### config.mk
export PLATFORM = ihp-sg13g2
export DESIGN_NAME = coin_credit_ctrl
export DESIGN_NICKNAME = d
export VERILOG_FILES = /design/src/rtl/coin_credit_ctrl_pkg.sv /design/src/rtl/coin_credit_ctrl_btn_pulse.sv /design/src/rtl/coin_credit_ctrl.sv
export SDC_FILE = /design/constraint.sdc
export NUM_CORES = 1
export LEC_CHECK = 0
export ABC_AREA = 1
export BUFFER_PORTS_ARGS = -buffer_cell sg13g2_buf_2
export CAP_MARGIN = 20
export CORE_MARGIN = 20
export CORE_UTILIZATION = 60
export CTS_BUF_LIST = sg13g2_buf_2
export DETAILED_ROUTE_END_ITERATION = 8
export GPL_ROUTABILITY_DRIVEN = 0
export HOLD_SLACK_MARGIN = 0.02
export PLACE_DENSITY = 0.81
export SYNTH_ARGS = -nofsm -noshare
export SYNTH_HDL_FRONTEND = slang
export SYNTH_HIERARCHICAL = 1
export SYNTH_SLANG_ARGS = --single-unit
### constraint.sdc
create_clock -name CLK -period 4.4 [get_ports CLK]
set_input_delay 0.88 -clock CLK [delete_from_list [all_inputs] [get_ports CLK]]
set_output_delay 0.88 -clock CLK [all_outputs]
set_load 0.005 [all_outputs]
### src/rtl/coin_credit_ctrl_pkg.sv
// Shared types and constants for the coin/credit front end and the display path.
// Pure declarations: no logic, no latency, no flow control.
package coin_credit_ctrl_pkg;

  typedef enum logic [1:0] {
    IDLE = 2'd0,
    PLAY = 2'd1,
    DENY = 2'd2
  } state_t;

  localparam int CREDIT_W = 7;
  localparam int TIMER_W  = 32;

  localparam int unsigned DEF_COIN_VALUE = 1;
  localparam int unsigned DEF_GAME_COST  = 3;
  localparam int unsigned DEF_MAX_CREDIT = 99;

  // Clamp an 8-bit intermediate credit value to the ceiling.
  function automatic logic [CREDIT_W-1:0] sat_credit(input logic [7:0] v, input logic [7:0] lim);
    sat_credit = (v > lim) ? lim[CREDIT_W-1:0] : v[CREDIT_W-1:0];
  endfunction

endpackage

### src/rtl/coin_credit_ctrl_btn_pulse.sv
// Button conditioner: 2-flop sync, optional debounce (COIN_CTRL_DEBOUNCE_EN), rising-edge pulse.
// Latency 3 edges (3 + DEBOUNCE_CYCLES with debounce); no backpressure, one pulse per held level.
module btn_pulse #(
  parameter int unsigned DEBOUNCE_CYCLES = 1_000_000
) (
  input  logic clk,
  input  logic rst_n,
  input  logic btn,
  output logic pulse
);

  logic sync_1;
  logic sync_2;
  logic lvl;
  logic lvl_q;

  always_ff @(posedge clk) begin
    if (!rst_n) begin
      sync_1 <= 1'b0;
      sync_2 <= 1'b0;
    end else begin
      sync_1 <= btn;
      sync_2 <= sync_1;
    end
  end

`ifdef COIN_CTRL_DEBOUNCE_EN
  logic [31:0] db_cnt;
  logic        db_lvl;

  // A new level must persist for the full window before it is passed on.
  always_ff @(posedge clk) begin
    if (!rst_n) begin
      db_cnt <= '0;
      db_lvl <= 1'b0;
    end else if (sync_2 == db_lvl) begin
      db_cnt <= '0;
    end else if (db_cnt == 32'(DEBOUNCE_CYCLES - 1)) begin
      db_cnt <= '0;
      db_lvl <= sync_2;
    end else begin
      db_cnt <= db_cnt + 32'd1;
    end
  end

  assign lvl = db_lvl;
`else
  logic unused_db;
  assign unused_db = |DEBOUNCE_CYCLES;
  assign lvl       = sync_2;
`endif

  always_ff @(posedge clk) begin
    if (!rst_n) begin
      lvl_q <= 1'b0;
      pulse <= 1'b0;
    end else begin
      lvl_q <= lvl;
      pulse <= lvl & ~lvl_q;
    end
  end

endmodule

### src/rtl/coin_credit_ctrl.sv
// Coin/credit sequencer: saturating credit, start gating, timed PLAY/DENY. Optional COIN_CTRL_DEBOUNCE_EN.
// Credit/outputs update 4 edges after a button rise; no backpressure, inputs are sampled every cycle.
module coin_credit_ctrl
  import coin_credit_ctrl_pkg::*;
#(
  parameter int unsigned COIN_VALUE      = DEF_COIN_VALUE,
  parameter int unsigned GAME_COST       = DEF_GAME_COST,
  parameter int unsigned MAX_CREDIT      = DEF_MAX_CREDIT,
  parameter int unsigned GAME_CYCLES     = 50_000_000,
  parameter int unsigned DENY_CYCLES     = 25_000_000,
  parameter int unsigned DEBOUNCE_CYCLES = 1_000_000
) (
  input  logic                CLK,
  input  logic                RST,
  input  logic                C_IN,
  input  logic                GAME_START,
  output logic [CREDIT_W-1:0] credit,
  output logic                game_active,
  output logic                deny,
  output logic                game_over,
  output logic                coin_ack
);

  logic coin_p;
  logic start_p;

  btn_pulse #(.DEBOUNCE_CYCLES(DEBOUNCE_CYCLES)) u_coin_pulse (
    .clk   (CLK),
    .rst_n (RST),
    .btn   (C_IN),
    .pulse (coin_p)
  );

  btn_pulse #(.DEBOUNCE_CYCLES(DEBOUNCE_CYCLES)) u_start_pulse (
    .clk   (CLK),
    .rst_n (RST),
    .btn   (GAME_START),
    .pulse (start_p)
  );

  state_t               state;
  state_t               state_nxt;
  logic [TIMER_W-1:0]   timer;
  logic [TIMER_W-1:0]   timer_nxt;
  logic                 accept;
  logic [CREDIT_W-1:0]  credit_nxt;
  logic                 active_nxt;
  logic                 deny_nxt;
  logic                 over_nxt;
  logic [7:0]           credit_wide;
  logic [7:0]           credit_sum;

  assign credit_wide = {1'b0, credit};

  always_ff @(posedge CLK) begin
    if (!RST) begin
      state       <= IDLE;
      timer       <= '0;
      credit      <= '0;
      game_active <= 1'b0;
      deny        <= 1'b0;
      game_over   <= 1'b0;
      coin_ack    <= 1'b0;
    end else begin
      state       <= state_nxt;
      timer       <= timer_nxt;
      credit      <= credit_nxt;
      game_active <= active_nxt;
      deny        <= deny_nxt;
      game_over   <= over_nxt;
      coin_ack    <= coin_p;
    end
  end

  always_comb begin
    state_nxt = state;
    timer_nxt = timer;
    accept    = 1'b0;
    case (state)
      IDLE: begin
        if (start_p) begin
          // Sufficiency uses the credit held before any coin arriving this cycle.
          if (credit_wide >= 8'(GAME_COST)) begin
            accept    = 1'b1;
            state_nxt = PLAY;
            timer_nxt = TIMER_W'(GAME_CYCLES - 1);
          end else begin
            state_nxt = DENY;
            timer_nxt = TIMER_W'(DENY_CYCLES - 1);
          end
        end
      end
      PLAY, DENY: begin
        if (timer == '0) begin
          state_nxt = IDLE;
        end else begin
          timer_nxt = timer - 1'b1;
        end
      end
      default: begin
        state_nxt = IDLE;
        timer_nxt = '0;
      end
    endcase
  end

  always_comb begin
    active_nxt = (state_nxt == PLAY);
    deny_nxt   = (state_nxt == DENY);
    over_nxt   = (state == PLAY) && (timer == '0);
    // An accepted start implies credit >= GAME_COST, so the subtraction cannot underflow.
    credit_sum = credit_wide
               + (coin_p ? 8'(COIN_VALUE) : 8'd0)
               - (accept ? 8'(GAME_COST) : 8'd0);
    credit_nxt = sat_credit(credit_sum, 8'(MAX_CREDIT));
  end

endmodule
; Word-level counts from Yosys, hierarchy flattened
; Index checks and enable logic that the tools add are counted.
[op_classes]
addsub = 3
order_cmp = 2
n_eq_ne = 6
muxes = 14
bitwise = 5
reduce_logical = 6
[ops]
columns = op, count
row1 = $mux W32, 2
row2 = $pmux W32 S2, 1
row3 = $logic_not A32 Y1, 1
row4 = $sub A32 B1 Y32 const B, 1
row5 = $mux W26, 1
row6 = $add A7 B1 Y8, 1
row7 = $gt A8 B7 Y1 const B, 1
row8 = $mux W2, 4
row9 = $sub A8 B2 Y8, 1
row10 = $ge A7 B2 Y1 const B, 1
row11 = $mux W7, 1
row12 = $eq A2 B1 Y1 const B, 2
row13 = $eq A2 B2 Y1 const B, 2
row14 = $mux W1, 4
row15 = $pmux W2 S2, 1
row16 = $reduce_or A2 Y1, 2
row17 = $not A1 Y1, 3
row18 = $and A1 B1 Y1, 2
row19 = $logic_not A2 Y1, 1
row20 = $ne A2 B1 Y1 const B, 1
row21 = $ne A2 B2 Y1 const B, 1
row22 = $reduce_and A2 Y1, 1
row23 = $logic_and A1 B1 Y1, 1
[totals]
ff_bits = 53
word_cells = 52

; Logic depth before layout (Yosys ltp)
; Gate-level depths: netlist of run 1.
[logic_depth]
ltp_word = 8
mapped_depth = 19
depth_no_buf = 19

; Cells and area by module
; Netlist of run 1, hierarchy kept.
[modules_own_cells]
columns = mod, n_inst, cells_each, area_per_inst_um2, seq_area_each_um2
row1 = coin_credit_ctrl, 1, 382, 5011.3, 2106.5
row2 = btn_pulse, 2, 13, 264.9, 196.0

; Worst setup path after synthesis of run 1
; OpenSTA, ideal clock, no wires.
[synth_timing]
path_kind = register to register
startpoint = register timer[0]
endpoint = register timer[10]
setup_time_ps = 117
t_arrival_ps = 1881
slack_ps = 2401
stages_incl_launch_ff = 14
path_buffers = 1
period_less_slack_ps = 1999
cell_sequence = dfrbpq_1 > nor2_2 > nand4_1 > nor3_2 > nand4_1 > nor3_2 > nand4_1 > nor3_2 > nand3_1 > nor2_2 > nor2b_2 > buf_8 > nor2_2 > nor2_1
[synth_between]
elab_chain_len = 3
[synth_rtl]
columns = item, line_no
row1 = from (decl), coin_credit_ctrl.sv:43  ; logic [TIMER_W-1:0] timer;
row2 = from (signal assigned), coin_credit_ctrl.sv:66  ; timer <= timer_nxt;
row3 = $sub A32 B1 Y32 / $logic_not A32 Y1 (equally long branches), "coin_credit_ctrl.sv:97, coin_credit_ctrl.sv:94"
row4 = $mux W32 / $ne A2 B2 Y1 (equally long branches), -
row5 = $pmux W32 S2 / $reduce_and A2 Y1 (equally long branches), -
; Several ways; a longest one is shown, not always the timed one. The select of a mux whose other input is x is not followed.
; A chain may end at the register's enable or synchronous reset.

; Worst setup path after layout of run 1
[layout_timing]
startpoint = register timer[0]
endpoint = register timer[29]
; Same word-level chain as after synthesis.

==> results.toml, run 1 <==
[floorplan]
taps = 0
core_um2 = 8666
fp-row-count = 24
initial_core_util = 0.6394
io_pins = 15
die_y_um = 136.1
die_w_um = 136.1
dieArea_um2 = 18520

[power]
netSwitchingFraction = 0.3036
p_switching_uw = 406.1
clkPwrFrac = 0.108
internal_power_uw = 931.4
pwr_density_cell_nw_per_um2 = 217.8
vdd_ir_drop_max_uv = 2157
seq_power_share = 0.557
power.leakage_nw = 179.9
pwr-share-comb = 0.336

[drt]
metal2_length_mm = 4.715
num_vias = 2646
metal4_length_um = 341
first_iter_violations = 129
dr_wl_metal3_mm = 3.557
wire_per_inst_um = 17.51
via_per_inst = 5.378
routed_wl_mm = 8.614
firstDrtPassIters = 4
final_antenna_net_count = 0
drc = 0

[timing]
hold-worst-slack_ps = 262.1
rsz0062_at_grt = "no"
worstMarginPinSlew_ps = 386.6
slew_headroom = 0.8458
hold_viol = 0
tns_ps = 0
max_freq_mhz = 397.1
drv_fanout = 0
skew_ps = 12.03
slew_viol_final = 0
period_share = 0.5724
setup_violations = 0
finalCriticalPeriod_ps = 2518

[clock_tree]
cts_tree = "built"
cts_resized = 0
clk_latency_ps = 270
cts_buffers = 9
cts_sinks = 51
cts-root-buf = "buf_2"
cts_hold_buf = 0
cts_buffer_depth = 2
htree_levels = 3
cts_setup_buffers = 0
clk_pin_slew_ps = 70

[setup_path]
regToRegStartpoint = "timer[0]"
crit_fanout = 7
cp_cell_sequence = "nor2_2 > nand4_1 > nor3_2 > nand4_1 > nor3_2 > nand4_1 > nor3_2 > nand3_1 > nor2_2 > nor2b_2 > buf_1 > nand2_1 > nor2b_1"
critPathKind = "reg2reg"
end_kind = "flop"
reg2reg_depth = 13
rrSetupSlack_ps = 1880
arrival_ps = 2670
worstPathRequired_ps = 4550
max_stage_delay_ps = 270
r2r-end = "timer[29]"
start_kind = "flop"
slowest_stage = "nor3_2"

[layout]
seq_area_um2 = 2498
fillers = 443
utilization = 0.7088
drive_gt1_frac = 0.09350
fin_nets = 493
n_antenna_cell = 0
final_cells = 492
multiInputGateArea_um2 = 2616
area_growth_pct = 10.84

[synth]
synthesis.area_um2 = 5541
ys_seq_elements = 51
synth-xor-area-share = 0.05239
synth_simple_gate_area_frac = 0.3242
syn_inst = 408
synth_comb_area_leader = "simple AND/OR/NAND/NOR gates"
synth_cell_types = 29
synth_compound_area_frac = 0.09561
avgSynthCellArea_um2 = 13.58
synth.area.mux_share = 0
synth_seq_area_share = 0.4509
synth_warnings = 5

[status]
outcome = "finished clean"

[place]
placement.io_buffers = 14
dp.cells = 478
dp.final_hpwl_mm = 6.767

[worst_hold_path]
whs_path_depth = 2
hold_class = "reg2reg"
holdPathEnd = "u_coin_pulse/lvl"
min_from = "u_coin_pulse/sync_1"

[grt]
grt_pass1_vias = 2574
antenna_found_initial = 0
grt_usage = 0.06842
grt-ovfl-total = 0
grt_first_pass_wirelength_mm = 14.41
grt_max_degree = 9

[run]
maxCapViolations = 0
-- layer usage --
metal   track usage  part of all wire  vias to the layer above
Metal3       0.1043              0.41                       58
Metal1            -                 -                     1444
Metal4            0             0.040                        0
Metal2       0.1783              0.55                     1144
Metal5            0                 0                        -
-- worst max-delay path, delay by kind of cell, from the launching register on --
family / cells / cell delay (ps)
buf+inv: 1 / 160
flops: 1 / 220
simple gates: 12 / 2040
-- sequential cells by signal (all words and copies together), names as in the netlist --
register,count
coin_ack,1
credit,7
deny,1
game_over,1
state,1
timer,32
u_coin_pulse/lvl,1
u_coin_pulse/lvl_q,1
u_coin_pulse/pulse,1
u_coin_pulse/sync_1,1
u_start_pulse/lvl,1
u_start_pulse/lvl_q,1
u_start_pulse/pulse,1
u_start_pulse/sync_1,1
-- area by class of cell --
class                           instances  share of cell area
Tie cell                               51             0.06027
Clock inverter                          5            0.004431
Inverter                               50             0.04490
Sequential cell                        51              0.4068
Multi-Input combinational cell        292              0.4260
Timing Repair Buffer                   34             0.04431
Clock buffer                            9             0.01329
-- worst max path at each step --
stage               slack (ps)      from  depth (start not counted)        end
finish                    1880  timer[0]                         13  timer[29]
global route              1580  timer[0]                         13  timer[29]
CTS                       1880  timer[0]                         13  timer[29]
detailed placement        1880  timer[0]                         13   timer[6]
global placement          2100  timer[0]                         13  timer[11]
floorplan                 2400  timer[0]                         13  timer[10]
-- per-stage QoR --
step	total power, mW	setup WS [ps]	cell area [um2]
2_1_floorplan	1.101	2401	5890
3_3_place_gp	1.188	2103	6033
3_5_place_dp	1.205	1882	6033
4_1_cts	1.345	1878	6142
5_1_grt	1.426	1581	6142
6_report	1.338	1882	6142
-- power groups by stage --
stage | clock, mW | sequential (mW) | combinational, mW
after global placement | 0 | 0.756 | 0.432
after floorplan | 0 | 0.749 | 0.352
final | 0.144 | 0.744 | 0.449
after CTS | 0.151 | 0.744 | 0.450
after global routing | 0.167 | 0.748 | 0.510
after detailed placement | 0 | 0.759 | 0.447
-- logic make-up after synthesis --
family | Yosys count
simple gates | 215
xor+xnor | 20
other cells | 3
flops | 51
buf+inv | 62
compound gates | 57
-- layout by cell type (no fill, tap or decap) --
master    count
nand2_1      92
inv_1        53
dfrbpq_1     51
tiehi        51
nor2_1       38
a21oi_1      36
nand3_1      31
buf_2        23
buf_1        20
o21ai_1      17
xnor2_1      14
nor2_2       12
nand2b_1      9
nor2b_1       8
xor2_1        6
nor3_1        4
nand4_1       4
nor4_1        4
nor3_2        3
nand2_2       3
nor2b_2       3
a21o_1        3
nand3b_1      2
inv_2         2
or2_1         1
and2_1        1
a22oi_1       1
-- synth_stat cells --
master	number	share of area
nand2_1	92	0.12
dfrbpq_1	51	0.45
inv_1	48	0.047
nor2_1	38	0.050
a21oi_1	36	0.059
nand3_1	31	0.051
o21ai_1	17	0.028
xnor2_1	14	0.037
nor2_2	12	0.024
nand2b_1	9	0.015
buf_1	8	0.010
nor2b_1	8	0.013
xor2_1	6	0.016
nand4_1	4	0.0079
nor3_1	4	0.0065
nor4_1	4	0.0079
a21o_1	3	0.0069
nand2_2	3	0.0059
nor2b_2	3	0.0069
nor3_2	3	0.0088
tiehi	3	0.0039
buf_8	2	0.0085
inv_2	2	0.0026
nand3b_1	2	0.0046
a22oi_1	1	0.0020
and2_1	1	0.0016
buf_2	1	0.0016
buf_4	1	0.0026
or2_1	1	0.0016
No activity file was read; power rests on OpenSTA's default activity.
==> run 2, diff against run 1 <==
Clock period 4.4 ns to 2.5 ns, I/O delays scaled along.
==> run 2 against run 1 <==
Register-to-register slack worse by 1700 ps. Non-clock buffer count is 4 higher. Count of clock-buffer cells in the layout stayed put. Largest cell class unchanged. Clock power is 72% higher. Wire length is 0.10% higher. Clock skew is 0.95 ps higher.
==> results.toml, run 2 (synthesis gave the netlist of run 1 again) <==
[status]
outcome = "finished clean"

[place]
placement.io_buffers = 14
dp.final_hpwl_mm = 6.716

[drt]
final_antenna_net_count = 0
dr_wl_metal3_mm = 3.563
first_iter_violations = 159
wire_per_inst_um = 17.39
metal4_length_um = 448
metal2_length_mm = 4.609
drc = 0
via_per_inst = 5.310
routed_wl_mm = 8.623
num_vias = 2634
firstDrtPassIters = 4

[setup_path]
start_kind = "flop"
critPathBufInv = 3
max_stage_delay_ps = 220
slowest_stage = "dfrbpq_1"
crit_fanout = 8
worstPathRequired_ps = 2640
critPathKind = "reg2reg"
cp_cell_sequence = "nor2_2 > nand4_1 > nor3_2 > nand4_1 > buf_2 > nor3_2 > nand4_1 > nor3_2 > nand4_1 > buf_1 > buf_1 > nand3_1 > nand2_1 > nor2_1"
end_kind = "flop"
rrSetupSlack_ps = 180
crit_top_cell = "nand4_1"
arrival_ps = 2460
cpLargestDelayFamily = "simple AND/OR/NAND/NOR gates"

[power]
vdd_ir_drop_max_uv = 5215
power.leakage_nw = 177.2
pwr_density_cell_nw_per_um2 = 383.2
p_total_mw = 2.365

[floorplan]
fp-row-count = 24
die_y_um = 136.1
initial_core_util = 0.6394
dieArea_um2 = 18520
die_w_um = 136.1
io_pins = 15
taps = 0
core_um2 = 8666

[timing]
setup_violations = 0
period_share = 0.9273
tns_ps = 0
rsz0062_at_grt = "no"
hold-worst-slack_ps = 261.6
slew_headroom = 0.8408
max_freq_mhz = 431.3
skew_ps = 12.98
hold_viol = 0
finalCriticalPeriod_ps = 2318
worstMarginPinSlew_ps = 399.1
drv_fanout = 0
slew_viol_final = 0

[layout]
biggestRegsByFlops = "timer (32), credit (7)"
layout_commonest_cell = "nand2_1"
layout_common_cells = "92 x nand2_1, 53 x inv_1, 51 x dfrbpq_1, 51 x tiehi, 38 x nor2_1"
seq_area_um2 = 2498
fin_nets = 497
fillers = 443
utilization = 0.7123
drive_gt1_frac = 0.09476
top_register = "timer"
multiInputGateArea_um2 = 2616
largest_reg_flops = 32
n_antenna_cell = 0
area_growth_pct = 11.39

[clock_tree]
cts_sinks = 51
cts-root-buf = "buf_2"
clk_pin_slew_ps = 80
cts_buffers = 9
cts_buffer_depth = 2
cts_tree = "built"
htree_levels = 3
cts_hold_buf = 0
clk_latency_ps = 260

[grt]
grt-ovfl-total = 0
grt_max_degree = 9
grt_first_pass_wirelength_mm = 14.57
grt_usage = 0.06909
antenna_found_initial = 0
grt_pass1_vias = 2568

[worst_hold_path]
hold_class = "reg2reg"

[run]
maxCapViolations = 0
## run 2: cell count changes in the layout (fill, tap and decap cells not counted)
cell   change
buf_2      +1
buf_1      +3
## run 2: worst paths after layout
path | start | depth (start not counted) | to
max | timer[0] | 14 | timer[18]
max reg2reg | timer[0] | 14 | timer[18]
min reg2reg | u_coin_pulse/sync_1 | 2 | u_coin_pulse/lvl
min | u_coin_pulse/sync_1 | 2 | u_coin_pulse/lvl
## run 2: layout make-up
class / count / share of cell area
inverters: 50 / 0.04468
flip-flops and latches: 51 / 0.4048
clock buffers: 9 / 0.01323
clock inverters: 5 / 0.004409
multi-input cells: 292 / 0.4239
tie cells: 51 / 0.05996
repair buffers: 38 / 0.04909
## run 2: report_power, final
group | internal, mW | total (mW) | switching, mW
Clock | 0.0777 | 0.247 | 0.169
Sequential | 1.25 | 1.31 | 0.0635
Combinational | 0.329 | 0.809 | 0.480
Total | 1.65 | 2.37 | 0.712
## run 2: metal layers
| layer | part of all wire | GRT usage |
|---|---|---|
| Metal5 | 0.00012 | 0 |
| Metal2 | 0.53 | 0.1840 |
| Metal3 | 0.41 | 0.1004 |
| Metal4 | 0.052 | 0.002584 |
## run 2: through the flow
stage | area (um2) | instances | setup WS (ps)
after CTS | 6156 | 494 | 144.2
after floorplan | 5890 | 456 | 501.5
after detailed placement | 6047 | 480 | 166.3
after global routing | 6173 | 496 | 4.768
after global placement | 6047 | 480 | 316.9
final | 6173 | 496 | 181.6
## run 2: timing repair
action	in CTS	in global routing
hold endpoints to repair	0	0
gates resized for setup	0	0
setup endpoints to repair	0	17
setup buffers	0	2
## run 2: worst min-delay path: cells and delay by family, from the launching register on
| family | cells | cell delay (ps) |
|---|---|---|
| flops | 1 | 190 |
| buf+inv | 1 | 20 |
| simple gates | 1 | 30 |
